<file path="src/rtl/if_stage.sv">
// -----------------------------------------------------------------------------
// if_stage
//   MIPS instruction-fetch stage with the IF/ID pipeline register.
//   Owns the PC, presents it to the instruction memory (combinational read,
//   same-cycle data) and latches the fetched word together with PC+4 into
//   IF/ID for decode. Handles load-use stall, EX branch redirect, ID jump
//   redirect and explicit flush.
//
// Ports
//   clk              rising-edge clock
//   reset            asynchronous, active-high
//   imem_address     instruction memory address (always equals pc)
//   imem_instruction instruction memory read data
//   stall            hold pc, IF/ID and fetch_count
//   flush            insert a bubble into IF/ID
//   branch_taken     EX-stage branch resolved taken
//   branch_target    branch destination
//   jump             ID-stage j/jal decoded
//   jump_target      jump destination
//   pc               current fetch PC
//   if_id_instr      registered instruction for decode
//   if_id_pc_plus4   registered PC+4 of that instruction
//   if_id_valid      1 = if_id_instr is a real fetched instruction
//   fetch_count      number of valid instructions latched into IF/ID
// -----------------------------------------------------------------------------
module if_stage #(
    parameter logic [31:0] RESET_PC  = 32'h0000_0000,
    parameter logic [31:0] NOP_INSTR = 32'h0000_0000,
    parameter int          CNT_W     = 32
) (
    input  logic             clk,
    input  logic             reset,
    output logic [31:0]      imem_address,
    input  logic [31:0]      imem_instruction,
    input  logic             stall,
    input  logic             flush,
    input  logic             branch_taken,
    input  logic [31:0]      branch_target,
    input  logic             jump,
    input  logic [31:0]      jump_target,
    output logic [31:0]      pc,
    output logic [31:0]      if_id_instr,
    output logic [31:0]      if_id_pc_plus4,
    output logic             if_id_valid,
    output logic [CNT_W-1:0] fetch_count
);

    logic [31:0] pc_plus4;

    // Redirect targets are forced to a word boundary before reaching the PC.
    function automatic logic [31:0] word_align(input logic [31:0] target);
        return target & 32'hFFFF_FFFC;
    endfunction

    // Fetch: zero-latency memory, so the word for pc is available this cycle.
    assign imem_address = pc;
    assign pc_plus4     = pc + 32'd4;   // wraps silently at 2^32

    // IF/ID boundary: PC update and pipeline register, priority
    // branch > jump > stall > flush > normal fetch.
    always_ff @(posedge clk or posedge reset) begin
        if (reset) begin
            pc             <= RESET_PC;
            if_id_instr    <= NOP_INSTR;
            if_id_pc_plus4 <= 32'd0;
            if_id_valid    <= 1'b0;
            fetch_count    <= '0;
        end else if (branch_taken) begin
            pc             <= word_align(branch_target);
            if_id_instr    <= NOP_INSTR;
            if_id_pc_plus4 <= 32'd0;
            if_id_valid    <= 1'b0;
        end else if (jump) begin
            pc             <= word_align(jump_target);
            if_id_instr    <= NOP_INSTR;
            if_id_pc_plus4 <= 32'd0;
            if_id_valid    <= 1'b0;
        end else if (stall) begin
            // pc and fetch_count hold; a concurrent flush still kills IF/ID.
            if (flush) begin
                if_id_instr    <= NOP_INSTR;
                if_id_pc_plus4 <= 32'd0;
                if_id_valid    <= 1'b0;
            end
        end else if (flush) begin
            pc             <= pc_plus4;
            if_id_instr    <= NOP_INSTR;
            if_id_pc_plus4 <= 32'd0;
            if_id_valid    <= 1'b0;
        end else begin
            pc             <= pc_plus4;
            if_id_instr    <= imem_instruction;
            if_id_pc_plus4 <= pc_plus4;
            if_id_valid    <= 1'b1;
            fetch_count    <= fetch_count + {{(CNT_W-1){1'b0}}, 1'b1};
        end
    end

endmodule

</file>
<file path="config.mk">
export PLATFORM = asap7
export DESIGN_NAME = if_stage
export DESIGN_NICKNAME = d
export VERILOG_FILES = /design/src/rtl/if_stage.sv
export SDC_FILE = /design/constraint.sdc
export NUM_CORES = 1
export LEC_CHECK = 0
export ABC_AREA = 1
export ABC_CLOCK_PERIOD_IN_PS = 470
export BUFFER_PORTS_ARGS = -buffer_cell BUFx2_ASAP7_75t_R
export CAP_MARGIN = 25
export CORE_UTILIZATION = 25
export CORNER = TC
export DETAILED_ROUTE_END_ITERATION = 6
export PLACE_DENSITY = 0.55
export SYNTH_ARGS = -nofsm -noshare
export SYNTH_HDL_FRONTEND = slang
export SYNTH_SLANG_ARGS = --single-unit
export TNS_END_PERCENT = 5
</file>
<file path="constraint.sdc">
# times in ps, capacitances in fF
create_clock -name clk -period 470 [get_ports clk]
set_clock_uncertainty 20 [all_clocks]
set_input_delay 94 -clock clk [delete_from_list [all_inputs] [get_ports clk]]
set_output_delay 94 -clock clk [all_outputs]
set_load 3 [all_outputs]
</file>
; Word level (Yosys, flattened, before mapping)
; Index checks and enable logic that the tools add are counted.
; W data, S select, Z words.
[word_totals]
output_inout_bits = 161
register_bits = 129
wordCells = 31
in_bits = 102
[classes]
bitwise = 4
n_reduce_logical = 1
eq_ne = 2
mux = 17
addsub = 2
[op_table]
columns = cell, count
row1 = $mux W32, 12
row2 = $add A32 B1 Y32 const B, 1
row3 = $add A32 B3 Y32 const B, 1
row4 = $mux W1, 5
row5 = $ne A4 B1 Y1 const B, 1
row6 = $not A1 Y1, 4
row7 = $reduce_and A4 Y1, 1
row8 = $ne A3 B1 Y1 const B, 1

; Longest topological paths before layout
; Gate-level depths: netlist of the first run.
[logic_depth]
ltp_word = 5
mapped_depth = 9

; Worst setup path before layout of the first run
; Ideal clock, no wire load.
[synth_path]
path_kind = input port to flip-flop
startpoint = in stall
endpoint = reg fetch_count[29]
stages = 8
slack_ps = 135.5
t_arrival_ps = 295.5
path_buffers = 1
required_ps = 431.0
setup_ps = 19.0
cell_sequence = BUFx3 > INVx1 > NAND3x2 > INVx3 > AND2x2 > NAND3x1 > NOR2x1 > XOR2x2
[synth_via]
elab_chain_len = 2
[synth_rtl]
columns = element, line
row1 = "start, declared", 35  ; input logic stall,
row2 = $not A1 Y1 (no line), -
row3 = $reduce_and A4 Y1 (no line), -
row4 = "end signal, assigned", 95  ; fetch_count <= fetch_count + {{(CNT_W-1){1'b0}}, 1'b1};
row5 = "end, declared", 45  ; output logic [CNT_W-1:0] fetch_count
; Every way passes these cells.
; A chain may end at the register's enable or synchronous reset.

; Worst setup path in the final report of the first run
[layout_path]
startpoint = reg pc[2], in the netlist imem_address[2]
endpoint = reg if_id_pc_plus4[28]
[layout_via]
elab_chain_len = 5
[layout_rtl]
columns = element, line
row1 = "start, declared", 41  ; output logic [31:0] pc,
row2 = "start signal, assigned", 69  ; pc <= word_align(branch_target);
row3 = "start signal, assigned", 74  ; pc <= word_align(jump_target);
row4 = "start signal, assigned", 86  ; pc <= pc_plus4;
row5 = $add A32 B3 Y32, 57  ; assign pc_plus4 = pc + 32'd4;
row6 = $mux W32, 85  ; end else if (flush) begin
row7 = $mux W32, 78  ; end else if (stall) begin
row8 = $mux W32, 73  ; end else if (jump) begin
row9 = $mux W32, 68  ; end else if (branch_taken) begin
row10 = "end signal, assigned", 93  ; if_id_pc_plus4 <= pc_plus4;
row11 = "end, declared", 43  ; output logic [31:0] if_id_pc_plus4,
; Every way passes these cells.

==> results of run 1 <==
critical path, stage by stage, from the launching register on:
cell and delay [ps]:
DFFASRHQNx1 84, NOR2x2 35, NAND2x2 32, NOR2x1 39, NAND2x1 29, NOR2x1 26, XOR2x2 41, AO22x1 22
cell usage in the layout, fill, tap and decap left out, types with 37 or more instances in the layout:
cell and instances:
TIEHIx1 125, INVx1 146, BUFx2 289, OA21x2 37
AOI21x1 51, DFFASRHQNx1 125, NOR2x1 82, NAND2x1 62
AO32x1 42, XOR2x2 39
final cells by class:
type / count / area (um^2)
flip-flops and latches: 125 / 47.4
clock buffers: 21 / 4.02
well taps: 154 / 4.49
clock inverters: 11 / 1.01
multi-input cells: 469 / 51.4
tie cells: 131 / 5.73
fillers: 2129 / 293
inverters: 151 / 6.72
repair buffers: 303 / 22.6
metal layers:
metal  vias up  track usage [%]
M3         573             13.8
M6           0                0
M1        3245                -
M7           -                0
M2        4986             16.7
M4         144             3.53
M5           0             2.78
state kept, by name (all words and copies together) (netlist names):
register	count
if_id_instr	32
imem_address	30
if_id_valid	1
fetch_count	32
if_id_pc_plus4	30
worst paths after layout:
kind | startpoint | to | slack [ps] | cells past startpoint
setup / recovery | imem_address[2]$_DFFE_PP0P_ | if_id_pc_plus4[28]$_DFFE_PP0P_ | 117 | 7
hold / removal | branch_target[31] | imem_address[31]$_DFFE_PP0P_ | 9 | 3
setup reg to reg | imem_address[2]$_DFFE_PP0P_ | if_id_pc_plus4[28]$_DFFE_PP0P_ | 117 | 7
hold reg to reg | if_id_pc_plus4[23]$_DFFE_PP0P_ | if_id_pc_plus4[23]$_DFFE_PP0P_ | 37 | 1
max in group asynchronous | reset | if_id_pc_plus4[5]$_DFFE_PP0P_ | 308 | 3
min in group asynchronous | reset | if_id_instr[4]$_DFFE_PP0P_ | 13 | 2
cell families after synthesis:
family,Yosys count,share of synthesized area [%]
XOR/XNOR,41,5.96
AND/OR/NAND/NOR,225,19.4
other,2,0.0790
buffers and inverters,222,10.7
flip-flops,125,42.8
AO/OA/AOI/OAI,203,21.0
power by group through the flow:
stage / logic, mW / registers (mW) / clock network (mW)
finish: 0.215 / 0.256 / 0.334
global route: 0.228 / 0.257 / 0.353
CTS: 0.217 / 0.256 / 0.342
detailed placement: 0.211 / 0.261 / 0
global placement: 0.211 / 0.261 / 0
floorplan: 0.158 / 0.258 / 0
==> reports/qor.yml, run 1 <==
run_status:
  outcome: "finished clean"
cts:
  cts_root_buffer: "BUFx4"
  cts.clk_slew.worst_paths_ps: 16
  cts_sinks: 125
  holdBufCountCts: 33
  cts_buffers: 17
  cts_setup_buffers: 0
  cts_resized: 0
  clock_path_buffers: 2
  cts_tree: "built"
  insertion_delay_ps: 91
  htree_levels: 4
routing:
  firstDrtPassIters: 4
  wl_m2_um: 1270
  viasPerCell: 6.56
  drt.antenna.violating_nets: 0
  remaining_drc_errors: 0
  routed_wl_um: 3200
  drt_iter0_markers: 116
  maxUsedRoutingLayer: "M5"
  vias: 8948
  wl_m3_um: 1460
  wl_m4_um: 336
  wire_per_inst_um: 2.35
yosys:
  yosysTopAreaCell: "DFFASRHQNx1"
  synth.most_common_cell: "INVx1"
  post_synth_num_cell_types: 34
  synth_seq_cells: 125
  synth_warnings: 1
  avgSynthCellArea_um2: 0.135
  synth_top_area_share_pct: 42.8
  synthFlopType: "DFFASRHQNx1"
  ys_top_cells_by_count: "INVx1 (148), DFFASRHQNx1 (125), NOR2x1 (82)"
  async_flop_share_pct: 100
  synthTopCellsByArea: "DFFASRHQNx1 (43%), NOR2x1 (6.5%), INVx1 (5.8%)"
  synthCells: 818
  syn_area_um2: 111
  synth-seq-area-share_pct: 42.8
place:
  dp_slack_ps: 50.0
  placed_cells: 1297
  dp_hpwl_um: 2450
  port-buffer-count: 252
  gp_congestion: 0.562
  dpl-instance-area_um2: 136
sta:
  rsz0062_at_grt: "false"
  maxSlewViolCount: 0
  finalCritPeriodShare_pct: 75.2
  timing.slew.headroom_pct: 52.5
  setup_ws_ps: 117
  timing.hold.ws_ps: 8.86
  hold_violations: 0
  max_freq_ghz: 2.83
  worst-slew-pin-transition_ps: 152
  setup_tns_ps: 0
  fin_crit_ps: 353
  setup_viol: 0
critical_path:
  required_ps: 517
  worstSetupStartpointType: "flop"
  crit_fanout: 5
  critical_path_class: "flop to flop"
  arrival_ps: 401
  critPathCaptureType: "flop"
pwr:
  combPwrFrac_pct: 26.8
  clock_power_share_pct: 41.5
  p_switching_uw: 296
  cellPowerDensity_nw_per_um2: 5620
  power.share.switching_pct: 36.8
  power_uw: 805
  seqPwrFrac_pct: 31.8
  p_int_uw: 509
  irDropWorstVdd_mv: 2.22
  p_leak_nw: 102
cells_and_area:
  final_cells: 1365
  design_area_um2: 143
  final_core_util_pct: 32.8
  area_growth_pct: 29.4
  drive_above_1_share_pct: 37.2
  nets: 1300
  diodes: 0
global_route:
  grt_usage_pct: 7.44
  grt_pass1_vias: 8477
  grt_max_degree: 58
  overflow: 0
  grt_pass1_wl_um: 4830
die:
  coreArea_um2: 437
  die_h_um: 23.0
  die_x_um: 23.0
  num_rows: 77
  ios: 263
  initial_core_util_pct: 25.4
  dieArea_um2: 531
run:
  max-cap-violations: 0
hold_path:
  worstHoldPathType: "primary input to flop"
Note: power is estimated with default switching activity, not from simulation.
==> run 2, diff against run 1 <==
ABC_CLOCK_PERIOD_IN_PS = 368   (was 470)
clock period = 368 ps   (was 470 ps; I/O delays follow)
==> run 2 against run 1 <==
Final area is 5.2% higher; hold slack improved by 1.6 ps; die area stayed put; worst setup slack worse by 96 ps; sequential share of layout area down 1.6 points; critical path depth grew 2; final cell count is 7.6% higher; sequential power grew 27%; power rose by 29%; via count increased by 5.0%; critical path type unchanged.
==> reports/qor.yml, run 2 (synthesized netlist as in run 1, its figures left out) <==
routing:
  wl_m4_um: 329
  drt.antenna.violating_nets: 0
  routed_wl_um: 3320
  wl_m3_um: 1550
  vias: 9391
  firstDrtPassIters: 3
  drt_iter0_markers: 187
  wire_per_inst_um: 2.26
  wl_m2_um: 1280
  remaining_drc_errors: 0
  viasPerCell: 6.39
critical_path:
  path_cells: "NOR2x1 -> NAND2x1 -> NOR2x1 -> NAND2x1 -> NOR2x1 -> XOR2x2 -> OAI21x1 -> AOI21x1 -> BUFx2"
  slowest_stage: "DFFASRHQNx1"
  crit_fanout: 5
  worstSetupStartpointType: "flop"
  critPathCaptureType: "flop"
  arrival_ps: 394
  critPathTopFamily: "simple AND/OR/NAND/NOR gates"
  critical_path_class: "flop to flop"
  slowest_delay_ps: 77
  crit_top_cell: "NOR2x1"
  reg2reg_from: "imem_address[18]$_DFFE_PP0P_"
  worst-path-buf-inv: 1
  crit_path_start: "imem_address[18]$_DFFE_PP0P_"
  required_ps: 414
cells_and_area:
  final_core_util_pct: 34.5
  top_regs: "fetch_count x32, if_id_instr x32"
  drive_above_1_share_pct: 42.2
  nets: 1405
  diodes: 0
  design_area_um2: 151
  final_cell_mix: "BUFx2 (385), INVx1 (146), DFFASRHQNx1 (125), TIEHIx1 (125), NOR2x1 (82)"
  area_growth_pct: 36.2
  final_common_cell: "BUFx2"
  nFillCells: 2205
global_route:
  overflow: 0
  grt_usage_pct: 7.70
  grt_pass1_vias: 8849
  grt_max_degree: 67
  grt_pass1_wl_um: 4970
pwr:
  cellPowerDensity_nw_per_um2: 6870
  irDropWorstVdd_mv: 2.85
  p_leak_nw: 109
place:
  port-buffer-count: 252
  dp_slack_ps: 21.3
  dpl-instance-area_um2: 136
  dp_hpwl_um: 2450
  gp_congestion: 0.563
cts:
  htree_levels: 4
  cts_buffers: 17
  cts_sinks: 125
  cts_root_buffer: "BUFx4"
  cts_tree: "built"
  insertion_delay_ps: 100
  cts.clk_slew.worst_paths_ps: 16
  clock_path_buffers: 2
hold_path:
  worstHoldPathType: "primary input to flop"
  hp-start: "imem_instruction[3]"
sta:
  maxSlewViolCount: 0
  finalCritPeriodShare_pct: 94.4
  setup_viol: 0
  setup_tns_ps: 0
  rsz0062_at_grt: "false"
  max_freq_ghz: 2.88
  worst-slew-pin-transition_ps: 125
  timing.slew.headroom_pct: 60.8
  fin_crit_ps: 347
  setup_ws_ps: 20.6
  hold_violations: 0
die:
  num_rows: 77
  die_x_um: 23.0
  initial_core_util_pct: 25.4
  die_h_um: 23.0
  ios: 263
  dieArea_um2: 531
  coreArea_um2: 437
run_status:
  outcome: "finished clean"
run:
  max-cap-violations: 0
[run 2: cell types whose count changed in the layout (fill, tap and decap cells not counted), sizes merged]
cell | before | now
INV | 162 | 161
BUF | 324 | 429
[run 2: metal layers]
layer	share of wire, %	vias up	track usage, %
M2	38	5204	16.7
M1	-	3453	-
M3	47	585	14.5
M4	9.9	149	3.46
M5	5.1	0	3.31
M7	0	-	0
M6	0	0	0
[run 2: worst reg2reg max path, delay by kind of cell, from the launching register on]
kind            cells  stage delay [ps]
buf+inv             1               19
simple gates        5              132
xor+xnor            1               41
flops               1               77
compound gates      2               25
[run 2: where the power goes]
group          internal, mW  switching (mW)
logic                 0.130           0.170
registers             0.298          0.0286
clock network         0.234           0.176
[run 2: worst paths after layout]
path | endpoint | slack, ps | cells past startpoint
setup reg to reg | imem_address[28]$_DFFE_PP0P_ | 21 | 9
hold reg to reg | if_id_pc_plus4[30]$_DFFE_PP0P_ | 36 | 1
hold / removal | if_id_instr[3]$_DFFE_PP0P_ | 10 | 4
setup / recovery | imem_address[28]$_DFFE_PP0P_ | 21 | 9
max in group asynchronous | imem_address[14]$_DFFE_PP0P_ | 202 | 5
min in group asynchronous | if_id_instr[17]$_DFFE_PP0P_ | 16 | 4
[run 2: repair_timing]
action | 4_1_cts | 5_1_grt
resized for setup | 0 | 0
setup buffers | 0 | 3
setup endpoints to repair | 0 | 1
hold buffers | 115 | 17
endpoints found under the hold margin | 97 | 12
[run 2: layout make-up]
| cell class | count | area, um^2 | share of cell area, % |
|---|---|---|---|
| multi-input combinational | 469 | 51.4 | 34.1 |
| sequential | 125 | 47.4 | 31.4 |
| timing repair buffer | 408 | 30.4 | 20.1 |
| inverter | 151 | 6.72 | 4.46 |
| tie | 131 | 5.73 | 3.80 |
| tap | 154 | 4.49 | 2.98 |
| clock buffer | 21 | 3.99 | 2.65 |
| clock inverter | 10 | 0.773 | 0.512 |
[run 2: metrics by stage]
step	instances	hold WS (ps)	power [mW]
final	1469	10.4	1.04
after global placement	1303	36.6	0.604
after CTS	1449	0.768	1.04
after global routing	1469	0.176	1.08
after floorplan	947	34.8	0.531
after detailed placement	1303	36.8	0.605
==> run 3, diff against run 2 <==
ABC_AREA = unset   (was 1)
PLACE_DENSITY = 0.56   (was 0.55)
==> run 3 against run 2 <==
Final area shrank 10%; register-to-register slack lost 20 ps; utilization grew 1.0 points; final cell count shrank 13%; combinational power shrank 15%; largest cell class is now sequential cells; largest power group unchanged.
==> reports/qor.yml, run 3 <==
run_status:
  outcome: "finished clean"
global_route:
  grt_max_degree: 47
  grt_pass1_vias: 7582
  grt_usage_pct: 7.38
  overflow: 0
  grt_pass1_wl_um: 4310
critical_path:
  crit_fanout: 6
  path_cells: "OR5x1 -> OR4x2 -> BUFx3 -> OR4x1 -> XNOR2x2 -> OAI21x1 -> OA211x2"
  slowest_stage: "DFFASRHQNx1"
  critPathTopFamily: "simple AND/OR/NAND/NOR gates"
  arrival_ps: 411
  required_ps: 412
  critPathCaptureType: "flop"
  reg2reg_from: "imem_address[5]$_DFFE_PP0P_"
  slowest_delay_ps: 62
  worst-path-buf-inv: 1
  critical_path_class: "flop to flop"
  crit_path_start: "imem_address[5]$_DFFE_PP0P_"
  worstSetupStartpointType: "flop"
pwr:
  p_leak_nw: 99.7
  clock_power_share_pct: 43.1
  seqPwrFrac_pct: 31.5
  combPwrFrac_pct: 25.4
  power_mw: 1.00
  p_int_uw: 662
  irDropWorstVdd_mv: 2.84
  p_switching_uw: 343
  cellPowerDensity_nw_per_um2: 7420
  power.share.switching_pct: 34.1
cells_and_area:
  top_regs: "fetch_count x32, if_id_instr x32"
  regArea_um2: 47.4
  nets: 1219
  nFillCells: 1849
  multi_input_area_um2: 38.3
  area_growth_pct: 40.1
  drive_above_1_share_pct: 44.3
  final_cell_mix: "BUFx2 (311), INVx1 (140), DFFASRHQNx1 (125), TIEHIx1 (125), BUFx3 (53)"
  final_common_cell: "BUFx2"
  final_core_util_pct: 35.5
  diodes: 0
  design_area_um2: 135
die:
  ios: 263
  coreArea_um2: 381
  die_x_um: 21.7
  initial_core_util_pct: 25.4
  num_rows: 72
  die_h_um: 21.7
  dieArea_um2: 469
cts:
  insertion_delay_ps: 86
  htree_levels: 4
  clock_path_buffers: 2
  cts_buffers: 17
  cts_tree: "built"
  cts_sinks: 125
  cts_setup_buffers: 0
  cts.clk_slew.worst_paths_ps: 18
  cts_root_buffer: "BUFx4"
yosys:
  synthFlopType: "DFFASRHQNx1"
  synth_seq_cells: 125
  syn_area_um2: 96.7
  post_synth_num_cell_types: 32
  synthCells: 664
  synth_warnings: 1
  synthTopCellsByArea: "DFFASRHQNx1 (49%), INVx1 (6.4%), XNOR2x2 (6.1%)"
  async_flop_share_pct: 100
  yosysTopAreaCell: "DFFASRHQNx1"
  ys_top_cells_by_count: "INVx1 (141), DFFASRHQNx1 (125), BUFx2 (63)"
  avgSynthCellArea_um2: 0.146
  synth.most_common_cell: "INVx1"
  synth_top_area_share_pct: 49.0
  synth-seq-area-share_pct: 49.0
place:
  dp_slack_ps: -23.4
  port-buffer-count: 252
  dpl-instance-area_um2: 126
  dp_hpwl_um: 2180
  gp_congestion: 0.558
routing:
  viasPerCell: 6.41
  remaining_drc_errors: 0
  wire_per_inst_um: 2.26
  firstDrtPassIters: 4
  routed_wl_um: 2880
  drt.antenna.violating_nets: 0
  vias: 8161
  drt_iter0_markers: 130
run:
  max-cap-violations: 0
sta:
  setup_viol: 0
  setup_ws_ps: 0.577
  maxSlewViolCount: 0
  fin_crit_ps: 367
  setup_tns_ps: 0
  finalCritPeriodShare_pct: 99.8
  rsz0062_at_grt: "true"
  max_freq_ghz: 2.72
  timing.slew.headroom_pct: 58.7
  worst-slew-pin-transition_ps: 132
  hold_violations: 0
hold_path:
  worstHoldPathType: "primary input to flop"
  hp-start: "branch_target[3]"
==> run 3: cell types whose count changed after synthesis, sizes merged, moves of 28 or more <==
cell / before / now
NAND2: 64 / 22
OR3: 8 / 38
XNOR2: 0 / 40
AO22: 8 / 37
AO32: 42 / 14
NOR2: 88 / 8
XOR2: 41 / 1
AOI21: 51 / 11
==> run 3: power by group through the flow <==
stage / clock, mW / combinational (mW) / sequential, mW
3_5_place_dp: 0 / 0.246 / 0.323
6_report: 0.433 / 0.255 / 0.317
2_1_floorplan: 0 / 0.160 / 0.327
4_1_cts: 0.442 / 0.255 / 0.317
3_3_place_gp: 0 / 0.246 / 0.323
5_1_grt: 0.455 / 0.269 / 0.318
==> run 3: path summary, 6_finish.rpt <==
check	end	slack (ps)	depth (start not counted)
max	imem_address[24]$_DFFE_PP0P_	0.6	7
min	imem_address[3]$_DFFE_PP0P_	6	4
max reg2reg	imem_address[24]$_DFFE_PP0P_	0.6	7
min reg2reg	if_id_pc_plus4[7]$_DFFE_PP0P_	36	1
max in group asynchronous	imem_address[17]$_DFFE_PP0P_	181	5
min in group asynchronous	if_id_instr[2]$_DFFE_PP0P_	19	4
==> run 3: timing repair <==
| action | CTS | global route |
|---|---|---|
| endpoints found under the hold margin | 85 | 11 |
| setup endpoints to repair | 2 | 8 |
| gates resized for setup | 1 | 1 |
| hold buffers | 47 | 11 |
| pin swaps | 1 | 1 |
==> run 3: kinds of logic after synthesis <==
| family | after synthesis | synth area share (%) |
|---|---|---|
| other | 2 | 0.0905 |
| AOI/OAI and AO/OA | 164 | 20.9 |
| buffers and inverters | 206 | 11.3 |
| DFF | 125 | 49.0 |
| and+or+nand+nor | 126 | 11.8 |
| xor gates and xnor gates | 41 | 6.85 |
==> run 3: cell type report <==
| type | count | share of cell area (%) |
|---|---|---|
| flip-flops and latches | 125 | 35.0 |
| multi-input cells | 331 | 28.3 |
| repair buffers | 370 | 20.9 |
| inverters | 141 | 4.59 |
| tie cells | 131 | 4.23 |
| clock buffers | 22 | 3.12 |
| well taps | 144 | 3.10 |
| clock inverters | 10 | 0.840 |
==> run 3: per-stage QoR <==
stage                     hold WS, ps  instances
after floorplan                  35.0        793
after global placement           37.2       1184
after detailed placement         37.1       1184
after CTS                       0.126       1263
after global routing           0.0937       1274
final                            5.55       1274
==> run 3: per-layer routing <==
layer | wire, um | share of wire, % | track usage [%] | vias to the layer above
M7 | 0 | 0 | 0 | -
M6 | 0 | 0 | 0 | 0
M5 | 130 | 4.5 | 2.56 | 0
M4 | 301 | 10 | 3.23 | 147
M3 | 1260 | 44 | 13.3 | 528
M2 | 1190 | 41 | 17.4 | 4541
M1 | - | - | - | 2945
==> run 3: worst min-delay path: cells and delay by family <==
family                 cells  cell delay, ps
AOI/OAI and AO/OA          1              10
buffers and inverters      2              32
and+or+nand+nor            1              10
